Note: the PDK is modified. The flow below ran on IHP SG13G2 with a modified .lib file, in which the cells' delays, pin capacitances and power were randomly rescaled. The results are therefore not those of the original IHP SG13G2. The other PDK files (.lef, .gds, wire RC) are unchanged.

### src/rtl/regfile_wb_arbiter_if.sv
// Producer-to-write-back handshake channel: one result beat per valid&ready.
// master = producing stage, slave = write-back arbiter.
interface regfile_wb_arbiter_if;
    logic        valid;
    logic        ready;
    logic [2:0]  addr;
    logic [31:0] data;

    modport master (
        output valid,
        output addr,
        output data,
        input  ready
    );

    modport slave (
        input  valid,
        input  addr,
        input  data,
        output ready
    );
endinterface

### src/rtl/regfile_wb_arbiter.sv
// Write-back arbiter: ALU and ID FIFOs feeding the single register-file write port.
// Optional WB_BYPASS_EN: lone beat into an idle arbiter skips its FIFO.
module regfile_wb_arbiter #(
    parameter int DEPTH = 2
) (
    input  logic                       clk,
    input  logic                       rst_n,
    regfile_wb_arbiter_if.slave        alu_i,
    regfile_wb_arbiter_if.slave        id_i,
    output logic                       w_enable_o,
    output logic                       w_select_o,
    output logic [2:0]                 w_addr_o,
    output logic [31:0]                w_alu_o,
    output logic [31:0]                w_id_o,
    output logic [7:0]                 pend_mask_o,
    output logic                       idle_o
);

    localparam int PW = $clog2(DEPTH);
    localparam int CW = PW + 1;

    // Source index 0 = ALU, 1 = ID throughout.
    logic [1:0]    valid;
    logic [1:0]    ready;
    logic [1:0]    push;
    logic [1:0]    wr;
    logic [1:0]    pop;
    logic [1:0]    nonempty;
    logic [2:0]    in_addr [2];
    logic [31:0]   in_data [2];
    logic [2:0]    head_addr [2];
    logic [31:0]   head_data [2];

    logic [2:0]    addr_q [2][DEPTH];
    logic [31:0]   data_q [2][DEPTH];
    logic [PW-1:0] wptr_q [2];
    logic [PW-1:0] wptr_d [2];
    logic [PW-1:0] rptr_q [2];
    logic [PW-1:0] rptr_d [2];
    logic [CW-1:0] cnt_q  [2];
    logic [CW-1:0] cnt_d  [2];

    logic          last_grant_q;
    logic          last_grant_d;
    logic          w_enable_q;
    logic          w_enable_d;
    logic          w_select_q;
    logic          w_select_d;
    logic [2:0]    w_addr_q;
    logic [2:0]    w_addr_d;
    logic [31:0]   w_alu_q;
    logic [31:0]   w_alu_d;
    logic [31:0]   w_id_q;
    logic [31:0]   w_id_d;

    logic          grant_v;
    logic          grant_id;
    logic          bypass;
    logic [2:0]    sel_addr;
    logic [31:0]   sel_data;
    logic [PW-1:0] off;
    logic [7:0]    pm;

    assign valid      = {id_i.valid, alu_i.valid};
    assign in_addr[0] = alu_i.addr;
    assign in_addr[1] = id_i.addr;
    assign in_data[0] = alu_i.data;
    assign in_data[1] = id_i.data;

    always_comb begin
        for (int s = 0; s < 2; s++) begin
            ready[s]     = (cnt_q[s] < CW'(DEPTH)) && rst_n;
            push[s]      = valid[s] && ready[s];
            nonempty[s]  = (cnt_q[s] != '0);
            head_addr[s] = addr_q[s][rptr_q[s]];
            head_data[s] = data_q[s][rptr_q[s]];
        end
    end

    assign alu_i.ready = ready[0];
    assign id_i.ready  = ready[1];

    // Same-address heads always favour ALU: it holds the older instruction.
    always_comb begin
        grant_v  = 1'b0;
        grant_id = 1'b0;
        bypass   = 1'b0;
        if (nonempty[0] && nonempty[1]) begin
            grant_v  = 1'b1;
            grant_id = (head_addr[0] != head_addr[1]) && !last_grant_q;
        end else if (nonempty[0]) begin
            grant_v  = 1'b1;
            grant_id = 1'b0;
        end else if (nonempty[1]) begin
            grant_v  = 1'b1;
            grant_id = 1'b1;
        end
`ifdef WB_BYPASS_EN
        else if (push[0] ^ push[1]) begin
            grant_v  = 1'b1;
            grant_id = push[1];
            bypass   = 1'b1;
        end
`endif
    end

    always_comb begin
        pop[0]   = grant_v && !grant_id && !bypass;
        pop[1]   = grant_v && grant_id && !bypass;
        wr[0]    = push[0] && !(bypass && !grant_id);
        wr[1]    = push[1] && !(bypass && grant_id);
        sel_addr = bypass ? in_addr[grant_id] : head_addr[grant_id];
        sel_data = bypass ? in_data[grant_id] : head_data[grant_id];
    end

    always_comb begin
        for (int s = 0; s < 2; s++) begin
            cnt_d[s]  = cnt_q[s] + CW'(wr[s]) - CW'(pop[s]);
            wptr_d[s] = wptr_q[s] + PW'(wr[s]);
            rptr_d[s] = rptr_q[s] + PW'(pop[s]);
        end
        last_grant_d = grant_v ? grant_id : last_grant_q;
        w_enable_d   = grant_v;
        w_select_d   = grant_v && grant_id;
        w_addr_d     = grant_v ? sel_addr : 3'd0;
        w_alu_d      = (grant_v && !grant_id) ? sel_data : 32'd0;
        w_id_d       = (grant_v && grant_id) ? sel_data : 32'd0;
    end

    always_ff @(posedge clk) begin
        if (!rst_n) begin
            for (int s = 0; s < 2; s++) begin
                cnt_q[s]  <= '0;
                wptr_q[s] <= '0;
                rptr_q[s] <= '0;
            end
            last_grant_q <= 1'b1;
            w_enable_q   <= 1'b0;
            w_select_q   <= 1'b0;
            w_addr_q     <= 3'd0;
            w_alu_q      <= 32'd0;
            w_id_q       <= 32'd0;
        end else begin
            for (int s = 0; s < 2; s++) begin
                cnt_q[s]  <= cnt_d[s];
                wptr_q[s] <= wptr_d[s];
                rptr_q[s] <= rptr_d[s];
            end
            last_grant_q <= last_grant_d;
            w_enable_q   <= w_enable_d;
            w_select_q   <= w_select_d;
            w_addr_q     <= w_addr_d;
            w_alu_q      <= w_alu_d;
            w_id_q       <= w_id_d;
        end
    end

    // Storage needs no reset: only entries inside the count are ever read.
    always_ff @(posedge clk) begin
        for (int s = 0; s < 2; s++) begin
            if (wr[s]) begin
                addr_q[s][wptr_q[s]] <= in_addr[s];
                data_q[s][wptr_q[s]] <= in_data[s];
            end
        end
    end

    always_comb begin
        pm  = 8'd0;
        off = '0;
        for (int s = 0; s < 2; s++) begin
            for (int j = 0; j < DEPTH; j++) begin
                off = PW'(j) - rptr_q[s];
                if ({1'b0, off} < cnt_q[s]) begin
                    pm[addr_q[s][j]] = 1'b1;
                end
            end
        end
        if (w_enable_q) begin
            pm[w_addr_q] = 1'b1;
        end
    end

    assign pend_mask_o = pm;
    assign idle_o      = (cnt_q[0] == '0) && (cnt_q[1] == '0) && !w_enable_q;
    assign w_enable_o  = w_enable_q;
    assign w_select_o  = w_select_q;
    assign w_addr_o    = w_addr_q;
    assign w_alu_o     = w_alu_q;
    assign w_id_o      = w_id_q;

endmodule

### src/flat_wrapper.sv
// flat-port wrapper written by rule: the top's interface ports become plain ports
module regfile_wb_arbiter_flat 
#(
    parameter int DEPTH = 2
)
  (clk, rst_n, w_enable_o, w_select_o, w_addr_o, w_alu_o, w_id_o, pend_mask_o, idle_o, alu_i_valid, alu_i_addr, alu_i_data, alu_i_ready, id_i_valid, id_i_addr, id_i_data, id_i_ready);
  regfile_wb_arbiter_if alu_i_i ();
  regfile_wb_arbiter_if id_i_i ();
  input  logic clk;
  input  logic rst_n;
  output logic w_enable_o;
  output logic w_select_o;
  output logic [2:0] w_addr_o;
  output logic [31:0] w_alu_o;
  output logic [31:0] w_id_o;
  output logic [7:0] pend_mask_o;
  output logic idle_o;
  input wire logic [$bits(alu_i_i.valid)-1:0] alu_i_valid;
  input wire logic [$bits(alu_i_i.addr)-1:0] alu_i_addr;
  input wire logic [$bits(alu_i_i.data)-1:0] alu_i_data;
  output wire logic [$bits(alu_i_i.ready)-1:0] alu_i_ready;
  input wire logic [$bits(id_i_i.valid)-1:0] id_i_valid;
  input wire logic [$bits(id_i_i.addr)-1:0] id_i_addr;
  input wire logic [$bits(id_i_i.data)-1:0] id_i_data;
  output wire logic [$bits(id_i_i.ready)-1:0] id_i_ready;
  assign alu_i_i.valid = alu_i_valid;
  assign alu_i_i.addr = alu_i_addr;
  assign alu_i_i.data = alu_i_data;
  assign alu_i_ready = alu_i_i.ready;
  assign id_i_i.valid = id_i_valid;
  assign id_i_i.addr = id_i_addr;
  assign id_i_i.data = id_i_data;
  assign id_i_ready = id_i_i.ready;
  regfile_wb_arbiter #(.DEPTH(DEPTH)) u_core (.clk(clk), .rst_n(rst_n), .alu_i(alu_i_i), .id_i(id_i_i), .w_enable_o(w_enable_o), .w_select_o(w_select_o), .w_addr_o(w_addr_o), .w_alu_o(w_alu_o), .w_id_o(w_id_o), .pend_mask_o(pend_mask_o), .idle_o(idle_o));
endmodule
### config.mk
export PLATFORM = ihp-sg13g2
export DESIGN_NAME = regfile_wb_arbiter_flat
export DESIGN_NICKNAME = d
export VERILOG_FILES = /design/src/rtl/regfile_wb_arbiter_if.sv /design/src/rtl/regfile_wb_arbiter.sv /design/src/flat_wrapper.sv
export SDC_FILE = /design/constraint.sdc
export NUM_CORES = 1
export LEC_CHECK = 0
export BUFFER_PORTS_ARGS = -buffer_cell sg13g2_buf_2
export CAP_MARGIN = 20
export CORE_ASPECT_RATIO = 1.25
export CORE_MARGIN = 24
export CORE_UTILIZATION = 31
export DETAILED_ROUTE_END_ITERATION = 8
export GPL_TIMING_DRIVEN = 0
export LIB_FILES = /design/modified/sg13g2_stdcell_typ_1p20V_25C.lib
export SLEW_MARGIN = 20
export SYNTH_ARGS = -nofsm -noshare
export SYNTH_HDL_FRONTEND = slang
export SYNTH_SLANG_ARGS = --single-unit
export TNS_END_PERCENT = 20
### constraint.sdc
create_clock -name clk -period 4.35 [get_ports clk]
set_clock_uncertainty 0.1 [all_clocks]
set_input_delay 0.87 -clock clk [delete_from_list [all_inputs] [get_ports clk]]
set_output_delay 0.87 -clock clk [all_outputs]
set_load 0.02 [all_outputs]
### ihp-sg13g2_excerpts/config.mk
# From ihp-sg13g2/config.mk (excerpt)
# The design's config.mk overrides what is set with ?=.
export DONT_USE_CELLS += \
sg13g2_lgcp_1 \
sg13g2_sighold \
sg13g2_slgcp_1 \
sg13g2_dfrbp_2
export CORE_MARGIN ?= 17.5
export PLACE_DENSITY ?= 0.65
export MIN_ROUTING_LAYER    ?= Metal2
export MAX_ROUTING_LAYER    ?= Metal5
### ihp-sg13g2_excerpts/tech.lef
# From ihp-sg13g2/lef/sg13g2_tech.lef (excerpt)
LAYER Metal2
  TYPE ROUTING ;
  DIRECTION VERTICAL ;
  PITCH 0.48 ;
  WIDTH 0.20 ;
END Metal2
LAYER Metal3
  TYPE ROUTING ;
  DIRECTION HORIZONTAL ;
  PITCH 0.42 ;
  WIDTH 0.20 ;
END Metal3
LAYER Metal4
  TYPE ROUTING ;
  DIRECTION VERTICAL ;
  PITCH 0.48 ;
  WIDTH 0.20 ;
END Metal4
LAYER Metal5
  TYPE ROUTING ;
  DIRECTION HORIZONTAL ;
  PITCH 0.42 ;
  WIDTH 0.20 ;
END Metal5
# From ihp-sg13g2/lef/sg13g2_stdcell.lef (excerpt)
SITE CoreSite
  CLASS CORE ;
  SIZE 0.48 BY 3.78 ;
END CoreSite
### ihp-sg13g2_excerpts/setRC.tcl
# From ihp-sg13g2/setRC.tcl (excerpt)
# kohm/um and pF/um, for estimates until the routed wires are extracted.
set_layer_rc -layer Metal2 -resistance 2.53519E-03 -capacitance 1.69121E-04
set_layer_rc -layer Metal3 -resistance 1.54329E-03 -capacitance 1.82832E-04
set_layer_rc -layer Metal4 -resistance 6.31424E-04 -capacitance 1.66454E-04
set_layer_rc -layer Metal5 -resistance 6.84051E-04 -capacitance 8.57431E-05
set_wire_rc -signal -resistance 2.07259E-03 -capacitance 1.73072E-04
set_wire_rc -clock -resistance 2.48603E-03 -capacitance 1.44812E-04
### ihp-sg13g2_excerpts/modified/cells.lib
/* modified .lib: these are not the original PDK's values */
/* An excerpt, not the whole library; the values are the modified ones that the flow read. It holds,
   for a selection of cell families, the type with the most instances after synthesis. Some cells of
   the worst setup path after synthesis are included. Delay tables are given for some arcs of that
   path, cut to the rows and columns near its slews and loads. Further tables are examples, with
   their first few index points only. Other cells, attributes and tables are omitted. */
/* /design/modified/sg13g2_stdcell_typ_1p20V_25C.lib (modified) */
library (sg13g2_stdcell_typ_1p20V_25C) {
  delay_model : table_lookup;
  capacitive_load_unit (1,pf);
  leakage_power_unit : "1pW";
  time_unit : "1ns";
  voltage_unit : "1V";
  input_threshold_pct_fall : 50;
  input_threshold_pct_rise : 50;
  nom_voltage : 1.2;
  output_threshold_pct_fall : 50;
  output_threshold_pct_rise : 50;
  slew_lower_threshold_pct_fall : 20;
  slew_lower_threshold_pct_rise : 20;
  slew_upper_threshold_pct_fall : 80;
  slew_upper_threshold_pct_rise : 80;
  power_lut_template (POWER_7x7ds1) {
    variable_1 : input_transition_time;
    variable_2 : total_output_net_capacitance;
  }
  lu_table_template (TIMING_DELAY_7x7ds1) {
    variable_1 : input_net_transition;
    variable_2 : total_output_net_capacitance;
  }
  power_lut_template (passive_POWER_7x1ds1) {
    variable_1 : input_transition_time;
  }
  cell (sg13g2_a21oi_1) {
    area : 9.072;
    cell_leakage_power : 56.0937;
    pin (Y) {
      direction : "output";
      function : "!((A1*A2)+B1)";
      timing () {
        related_pin : "A1";
        timing_sense : negative_unate;
        timing_type : combinational;
        cell_rise (TIMING_DELAY_7x7ds1) {
          index_1 ("0.0186, 0.0966");
          index_2 ("0.001, 0.0234, 0.039");
          values ( \
            "0.0347135, 0.13224, 0.198865", \
            "0.0537594, 0.15626, 0.223198" \
          );
        }
      }
      internal_power () {
        related_pin : "B1";
        rise_power (POWER_7x7ds1) {
          index_1 ("0.0186, 0.0966");
          index_2 ("0.001, 0.0234");
          values ( \
            "0.00143311, 0.00171904", \
            "0.00139512, 0.00156001" \
          );
        }
      }
    }
    pin (A1) {
      direction : "input";
      capacitance : 0.00253169;
    }
    pin (A2) {
      direction : "input";
      capacitance : 0.00256157;
    }
    pin (B1) {
      direction : "input";
      capacitance : 0.00241776;
    }
  }
  cell (sg13g2_and2_1) {
    area : 9.072;
    cell_leakage_power : 75.6855;
    pin (X) {
      direction : "output";
      function : "(A*B)";
      timing () {
        related_pin : "A";
        timing_sense : positive_unate;
        timing_type : combinational;
        cell_rise (TIMING_DELAY_7x7ds1) {
          index_1 ("0.0186, 0.0966, 0.174");
          index_2 ("0.001, 0.0234");
          values ( \
            "0.0643086, 0.13103", \
            "0.0955326, 0.163198", \
            "0.116023, 0.184489" \
          );
        }
      }
    }
    pin (A) {
      direction : "input";
      capacitance : 0.00289852;
    }
    pin (B) {
      direction : "input";
      capacitance : 0.00289118;
    }
  }
  cell (sg13g2_buf_1) {
    area : 7.2576;
    pin (X) {
      direction : "output";
      function : "A";
      timing () {
        related_pin : "A";
        timing_sense : positive_unate;
        timing_type : combinational;
        cell_fall (TIMING_DELAY_7x7ds1) {
          index_1 ("0.0186, 0.0966");
          index_2 ("0.0234, 0.039");
          values ( \
            "0.11868, 0.157051", \
            "0.15635, 0.194794" \
          );
        }
      }
    }
    pin (A) {
      direction : "input";
      capacitance : 0.00217285;
    }
  }
  cell (sg13g2_buf_2) {
    area : 9.072;
    cell_leakage_power : 72.618;
    pin (X) {
      direction : "output";
      function : "A";
      timing () {
        related_pin : "A";
        timing_sense : positive_unate;
        timing_type : combinational;
        cell_rise (TIMING_DELAY_7x7ds1) {
          index_1 ("0.0186, 0.0966, 0.174");
          index_2 ("0.001, 0.0468");
          values ( \
            "0.0616751, 0.138822", \
            "0.102859, 0.181195", \
            "0.129506, 0.209472" \
          );
        }
      }
    }
    pin (A) {
      direction : "input";
      capacitance : 0.00251449;
    }
  }
  cell (sg13g2_dfrbpq_1) {
    area : 48.9888;
    cell_leakage_power : 214.417;
    pin (Q) {
      direction : "output";
      function : "IQ";
      timing () {
        related_pin : "CLK";
        timing_sense : non_unate;
        timing_type : rising_edge;
        cell_rise (TIMING_DELAY_7x7ds1) {
          index_1 ("0.0186, 0.0966, 0.174");
          index_2 ("0.001, 0.0234");
          values ( \
            "0.184448, 0.261436", \
            "0.228782, 0.306448", \
            "0.259071, 0.336595" \
          );
        }
      }
    }
    pin (CLK) {
      direction : "input";
      capacitance : 0.00310204;
      internal_power () {
        rise_power (passive_POWER_7x1ds1) {
          index_1 ("0.0186, 0.0966, 0.174");
          values ( \
            "0.00673855, 0.0065029, 0.00651901" \
          );
        }
      }
    }
    pin (D) {
      direction : "input";
      capacitance : 0.00158997;
    }
    pin (RESET_B) {
      direction : "input";
      capacitance : 0.00569706;
    }
    ff (IQ,IQN) {
      clear : "RESET_B'";
      clocked_on : "CLK";
      next_state : "D";
    }
  }
  cell (sg13g2_inv_1) {
    area : 5.4432;
    cell_leakage_power : 29.6115;
    pin (Y) {
      direction : "output";
      function : "!(A)";
      timing () {
        related_pin : "A";
        timing_sense : negative_unate;
        timing_type : combinational;
        cell_fall (TIMING_DELAY_7x7ds1) {
          index_1 ("0.0186, 0.0966");
          index_2 ("0.001, 0.0234");
          values ( \
            "0.0169012, 0.061326", \
            "0.0337316, 0.100172" \
          );
        }
      }
    }
    pin (A) {
      direction : "input";
      capacitance : 0.00246601;
    }
  }
  cell (sg13g2_mux2_1) {
    area : 18.144;
    cell_leakage_power : 108.389;
    pin (X) {
      direction : "output";
      function : "(!S*A0)+(S*A1)";
      timing () {
        related_pin : "A0";
        timing_sense : positive_unate;
        timing_type : combinational;
        cell_rise (TIMING_DELAY_7x7ds1) {
          index_1 ("0.0186, 0.0966");
          index_2 ("0.001, 0.0234");
          values ( \
            "0.0598771, 0.1134", \
            "0.0867929, 0.140568" \
          );
        }
      }
      internal_power () {
        related_pin : "S";
        rise_power (POWER_7x7ds1) {
          index_1 ("0.0186, 0.0966, 0.174");
          index_2 ("0.001, 0.0234");
          values ( \
            "0.00807833, 0.00841706", \
            "0.00799703, 0.00831859", \
            "0.00796926, 0.00822781" \
          );
        }
      }
    }
    pin (A0) {
      direction : "input";
      capacitance : 0.00244688;
    }
    pin (A1) {
      direction : "input";
      capacitance : 0.00253846;
    }
    pin (S) {
      direction : "input";
      capacitance : 0.00444427;
    }
  }
  cell (sg13g2_nand2_1) {
    area : 7.2576;
    cell_leakage_power : 54.4346;
    pin (Y) {
      direction : "output";
      function : "!(A*B)";
      timing () {
        related_pin : "A";
        timing_sense : negative_unate;
        timing_type : combinational;
        cell_rise (TIMING_DELAY_7x7ds1) {
          index_1 ("0.0186, 0.0966, 0.174");
          index_2 ("0.001, 0.0234");
          values ( \
            "0.0238539, 0.0912033", \
            "0.0458909, 0.135989", \
            "0.0568883, 0.171473" \
          );
        }
      }
    }
    pin (A) {
      direction : "input";
      capacitance : 0.0031168;
    }
    pin (B) {
      direction : "input";
      capacitance : 0.00321637;
    }
  }
  cell (sg13g2_nor2_1) {
    area : 7.2576;
    pin (Y) {
      direction : "output";
      function : "!(A+B)";
      timing () {
        related_pin : "B";
        timing_sense : negative_unate;
        timing_type : combinational;
        cell_rise (TIMING_DELAY_7x7ds1) {
          index_1 ("0.0966, 0.174");
          index_2 ("0.001, 0.0234");
          values ( \
            "0.041406, 0.144263", \
            "0.0501787, 0.167879" \
          );
        }
      }
    }
    pin (A) {
      direction : "input";
      capacitance : 0.00325353;
    }
    pin (B) {
      direction : "input";
      capacitance : 0.00312339;
    }
  }
  cell (sg13g2_nor2_2) {
    area : 10.8864;
    cell_leakage_power : 131.03;
    pin (Y) {
      direction : "output";
      function : "!(A+B)";
    }
    pin (A) {
      direction : "input";
      capacitance : 0.00620955;
    }
    pin (B) {
      direction : "input";
      capacitance : 0.00599662;
    }
  }
  cell (sg13g2_o21ai_1) {
    area : 9.072;
    cell_leakage_power : 101.312;
    pin (Y) {
      direction : "output";
      function : "!((A1+A2)*B1)";
      timing () {
        related_pin : "A1";
        timing_sense : negative_unate;
        timing_type : combinational;
        cell_rise (TIMING_DELAY_7x7ds1) {
          index_1 ("0.0186, 0.0966");
          index_2 ("0.001, 0.0234, 0.039");
          values ( \
            "0.0675099, 0.225863, 0.334294", \
            "0.0963018, 0.258592, 0.367309" \
          );
        }
      }
    }
    pin (A1) {
      direction : "input";
      capacitance : 0.00313554;
    }
    pin (A2) {
      direction : "input";
      capacitance : 0.00310676;
    }
    pin (B1) {
      direction : "input";
      capacitance : 0.00298496;
    }
  }
  cell (sg13g2_or4_1) {
    area : 14.5152;
    cell_leakage_power : 49.6436;
    pin (X) {
      direction : "output";
      function : "(A+B+C+D)";
      timing () {
        related_pin : "A";
        timing_sense : positive_unate;
        timing_type : combinational;
        cell_rise (TIMING_DELAY_7x7ds1) {
          index_1 ("0.0186, 0.0966");
          index_2 ("0.001, 0.0234, 0.039");
          values ( \
            "0.0587685, 0.119356, 0.157797", \
            "0.0962481, 0.156703, 0.195157" \
          );
        }
      }
    }
    pin (A) {
      direction : "input";
      capacitance : 0.00232906;
    }
    pin (B) {
      direction : "input";
      capacitance : 0.00224744;
    }
    pin (C) {
      direction : "input";
      capacitance : 0.00221795;
    }
    pin (D) {
      direction : "input";
      capacitance : 0.00214406;
    }
  }
  cell (sg13g2_tiehi) {
    area : 7.2576;
    cell_leakage_power : 22.0651;
    pin (L_HI) {
      direction : "output";
      function : "1";
    }
  }
  cell (sg13g2_xnor2_1) {
    area : 14.5152;
    cell_leakage_power : 118.808;
    pin (Y) {
      direction : "output";
      function : "!(A^B)";
      timing () {
        related_pin : "A";
        timing_sense : non_unate;
        timing_type : combinational;
        cell_rise (TIMING_DELAY_7x7ds1) {
          index_1 ("0.0186, 0.0966, 0.174");
          index_2 ("0.001, 0.0234");
          values ( \
            "0.0543961, 0.186415", \
            "0.0819378, 0.218583", \
            "0.0990472, 0.246367" \
          );
        }
      }
    }
    pin (A) {
      direction : "input";
      capacitance : 0.00494718;
    }
    pin (B) {
      direction : "input";
      capacitance : 0.00447771;
    }
  }
}
# results with the modified .lib
# [Use of the excerpt's cells after synthesis]
[synth_cells_by_type] cell_type="dfrbpq_1" n=218 area_um2=10679.6
[synth_cells_by_type] cell_type="mux2_1" n=147 area_um2=2667.2
[synth_cells_by_type] cell_type="a21oi_1" n=74 area_um2=671.3
[synth_cells_by_type] cell_type="and2_1" n=71 area_um2=644.1
[synth_cells_by_type] cell_type="nor2_2" n=59 area_um2=642.3
[synth_cells_by_type] cell_type="nor2_1" n=35 area_um2=254.0
[synth_cells_by_type] cell_type="buf_2" n=22 area_um2=199.6
[synth_cells_by_type] cell_type="buf_1" n=17 area_um2=123.4
[synth_cells_by_type] cell_type="nand2_1" n=14 area_um2=101.6
[synth_cells_by_type] cell_type="inv_1" n=10 area_um2=54.4
[synth_cells_by_type] cell_type="xnor2_1" n=6 area_um2=87.1
[synth_cells_by_type] cell_type="o21ai_1" n=6 area_um2=54.4
[synth_cells_by_type] cell_type="or4_1" n=1 area_um2=14.5
[synth_cells_by_type] cell_type="tiehi" n=1 area_um2=7.3
[synth_cells_by_type] cell_type="types not in the excerpt (17)" n=83 area_um2=1148.2
[synth_cells_by_type] cell_type="all cells" n=764 area_um2=17349.0

# [Worst setup path after synthesis, arc by arc]
# No wires, ideal clock.
[synth_path_start] path_type="in2out" input_arrival_ns=0.8700
[synth_path_arcs] cell_type="buf_2" arc="A->X" edges="rise->rise" input_transition_ns=0.0000 fanout=9 load_pF=0.0281 cell_delay_ns=0.0974 t_out_ns=0.9674
[synth_path_arcs] cell_type="inv_1" arc="A->Y" edges="rise->fall" input_transition_ns=0.0740 fanout=3 load_pF=0.0084 cell_delay_ns=0.0488 t_out_ns=1.0161
[synth_path_arcs] cell_type="buf_1" arc="A->X" edges="fall->fall" input_transition_ns=0.0358 fanout=10 load_pF=0.0304 cell_delay_ns=0.1442 t_out_ns=1.1604
[synth_path_arcs] cell_type="nor2_1" arc="B->Y" edges="fall->rise" input_transition_ns=0.1109 fanout=1 load_pF=0.0200 cell_delay_ns=0.1326 t_out_ns=1.2930
[synth_capture] t_arrival_ns=1.2930 t_required_ns=3.3800 slack_ns=2.0870

# results with the modified .lib
==> flow_metrics.py <==
metrics = {
    "critical_path": {
        "r2r-start": "u_core.rptr_q[0][0]$_SDFF_PN0_",
        "crit_type": "primary input to primary output",
        "critPathCapture": "alu_i_ready",
        "crit_start": "rst_n",
        "required_ns": 3.38,
        "worstSetupStartpointType": "primary input",
        "r2r_cells": 11,
        "cp-end-kind": "primary output",
        "r2r-end": "u_core.w_id_o[24]$_SDFF_PN0_",
        "cp.arrival_ns": 1.76,
        "reg2reg_slack_ns": 2.34,
        "crit_fanout": 8,
    },
    "placed_design": {
        "placedCellCount": 1170,
        "numPortBuffers": 152,
        "gp_congestion": 0.492,
        "dp_hpwl_mm": 27.0,
    },
    "logic_synthesis": {
        "ys_types": 31,
        "synth_largest_area_cell": "dfrbpq_1",
        "synth_largest_type_area_fraction_pct": 61.6,
        "synth_area_leaders": "dfrbpq_1 (62%), mux2_1 (15%), a21oi_1 (3.9%)",
        "ys_seq_area_share_pct": 61.6,
        "synth_xor_area_share_pct": 0.502,
        "synth_comb_area_leader": "multiplexers",
        "synth_seq_cells": 218,
        "synth_commonest_cells": "dfrbpq_1 (218), mux2_1 (147), a21oi_1 (74)",
        "yosys_warnings": 1,
        "synth.cell_area_um2": 17300,
        "synth_compound_area_share_pct": 5.21,
        "syn_inst": 764,
        "synth_most_common_cell": "dfrbpq_1",
        "synth_simple_gate_area_share_pct": 12.5,
        "synth_ff_type": "dfrbpq_1",
        "synth.area.mux_share_pct": 15.5,
        "syn_avg_cell_area_um2": 22.7,
    },
    "drt": {
        "wl_per_cell_um": 28.4,
        "routed_wl_mm": 34.2,
        "first_pass_iters": 4,
        "wl_metal3_mm": 13.7,
        "ant_nets": 0,
        "drt_iter0_drc": 298,
        "drc": 0,
        "metal4WireLength_mm": 1.08,
        "drt-metal2-wl_mm": 19.5,
        "viasPerCell": 5.16,
        "vias": 6208,
    },
    "clock_network": {
        "htree_levels": 2,
        "postCtsSetupRepairBufs": 0,
        "clk_pin_slew_ns": 0.03,
        "post_cts_resized": 0,
        "cts_tree": "done",
        "clockBufferDepth": 3,
        "clkSinkCount": 218,
        "cts_root_buffer": "buf_8",
        "clk_latency_ns": 0.34,
        "cts_buffers": 33,
        "hold_buffers": 0,
    },
    "global_routing": {
        "grtUsageTotal_pct": 5.51,
        "grt_max_degree": 9,
        "gr-total-overflow": 0,
        "grt_pass1_vias": 6581,
        "antenna_found_initial": 0,
        "grt_pass1_wl_mm": 50.7,
    },
    "timing": {
        "fin_hold_ws_ns": 0.220,
        "max_freq_mhz": 366,
        "slew_viol_final": 0,
        "period_share_pct": 62.7,
        "worstMarginPinSlew_ns": 0.333,
        "hold_viol": 0,
        "setup_viol": 0,
        "relSlewSlack_pct": 86.7,
        "period_needed_ns": 2.73,
        "drv_fanout": 0,
        "setup_tns_ns": 0,
        "rsz0062_at_grt": "no",
    },
    "final_layout": {
        "n_antenna_cell": 0,
        "nFillCells": 3364,
        "stdcell_count": 1204,
        "drive_gt1_share_pct": 23.4,
        "multi_input_area_um2": 5850,
        "layout.area.seq_um2": 10700,
        "area_growth_pct": 26.7,
        "nets": 1279,
    },
    "die": {
        "io_pins": 154,
        "die_y_um": 312,
        "taps": 0,
        "row_count": 69,
        "initial_core_util_pct": 31.5,
        "die_x_um": 260,
        "core_area_um2": 55100,
        "die_area_um2": 81100,
    },
    "power": {
        "ir_drop_v": 0.00499,
        "p_leak_nw": 857,
        "powerDensity_nw_per_um2": 215,
    },
    "flow_run": {
        "max-cap-violations": 0,
    },
    "status": {
        "status": "completed",
    },
    "hold_path": {
        "hp-class": "flip-flop to flip-flop",
        "worst_hold_path.num_cells": 2,
    },
}
state kept, by name (all words and copies together), names as in the netlist:
register and flops:
u_core.addr_q 12, u_core.cnt_q 4, u_core.data_q 128, u_core.last_grant_q 1
u_core.rptr_q 2, u_core.w_addr_o 3, u_core.w_alu_o 32, u_core.w_enable_o 1
u_core.w_id_o 32, u_core.w_select_o 1, u_core.wptr_q 2
stage by stage:
stage               power, mW  util (%)  worst slack, ns  area (um^2)
detailed placement       3.40      37.3             1.59        20600
CTS                      4.80      39.9             1.58        22000
floorplan                3.01         -             2.09        18900
global placement         3.34      36.9             1.88        20300
finish                   4.73      39.9             1.62        22000
global route             5.01      39.9             1.49        22000
power by group:
group,internal (mW),total (mW),switching [mW]
clock,0.774,1.37,0.593
combinational,0.483,1.10,0.618
sequential,2.09,2.26,0.171
total,3.35,4.73,1.38
critical path: stages:
cell and delay [ns]:
buf_2 0.07, buf_1 0.19, inv_1 0.10, buf_1 0.13, buf_1 0.20, nor2_1 0.06
buf_2 0.13
placed cells by master (no fill, tap or decap):
| cell | count |
|---|---|
| nor2b_1 | 18 |
| and2_1 | 71 |
| nand3_1 | 12 |
| nor3_1 | 9 |
| tiehi | 218 |
| dfrbpq_1 | 218 |
| nor2_1 | 35 |
| nand2_1 | 14 |
| inv_1 | 10 |
| buf_4 | 3 |
| a221oi_1 | 1 |
| nand2b_1 | 2 |
| a22oi_1 | 9 |
| xnor2_1 | 6 |
| buf_2 | 174 |
| a21o_1 | 4 |
| and3_1 | 2 |
| nor2_2 | 59 |
| buf_8 | 8 |
| inv_8 | 1 |
| mux2_2 | 1 |
| nand4_1 | 7 |
| buf_16 | 35 |
| a21oi_1 | 74 |
| o21ai_1 | 6 |
| a21oi_2 | 1 |
| buf_1 | 54 |
| nor4_1 | 1 |
| or2_1 | 1 |
| mux2_1 | 147 |
| nand3b_1 | 2 |
| or4_1 | 1 |
cells by family after synthesis:
family	after synthesis
compound gates	95
xor+xnor	6
buf+inv	62
flops	218
mux	148
other cells	1
simple gates	234
layout make-up:
class                   instances  share of cell area (%)
tie cells                     218                    7.20
multi-input cells             483                    26.6
repair buffers                189                    7.50
inverters                      10                   0.248
plain buffers                  52                    3.43
clock inverters                 1                  0.0826
flip-flops and latches        218                    48.6
clock buffers                  33                    6.32
worst min-delay path by stage:
stage / from / endpoint / slack, ns
after floorplan: u_core.data_q[0][109]$_DFFE_PP_ / u_core.w_id_o[13]$_SDFF_PN0_ / 0.20
after global placement: u_core.data_q[0][109]$_DFFE_PP_ / u_core.w_id_o[13]$_SDFF_PN0_ / 0.21
after detailed placement: u_core.data_q[0][110]$_DFFE_PP_ / u_core.w_id_o[14]$_SDFF_PN0_ / 0.21
after CTS: u_core.data_q[0][33]$_DFFE_PP_ / u_core.w_alu_o[1]$_SDFF_PN0_ / 0.22
after global routing: u_core.data_q[0][123]$_DFFE_PP_ / u_core.data_q[0][123]$_DFFE_PP_ / 0.24
final: u_core.data_q[0][32]$_DFFE_PP_ / u_core.w_alu_o[0]$_SDFF_PN0_ / 0.22
per-layer routing:
| metal | share of wire, % | vias up | GRT usage [%] |
|---|---|---|---|
| Metal4 | 3.1 | 2 | 0 |
| Metal1 | - | 3437 | - |
| Metal3 | 40 | 102 | 8.00 |
| Metal5 | 0.020 | - | 0 |
| Metal2 | 57 | 2667 | 14.8 |
Note: power is estimated with default switching activity, not from simulation.
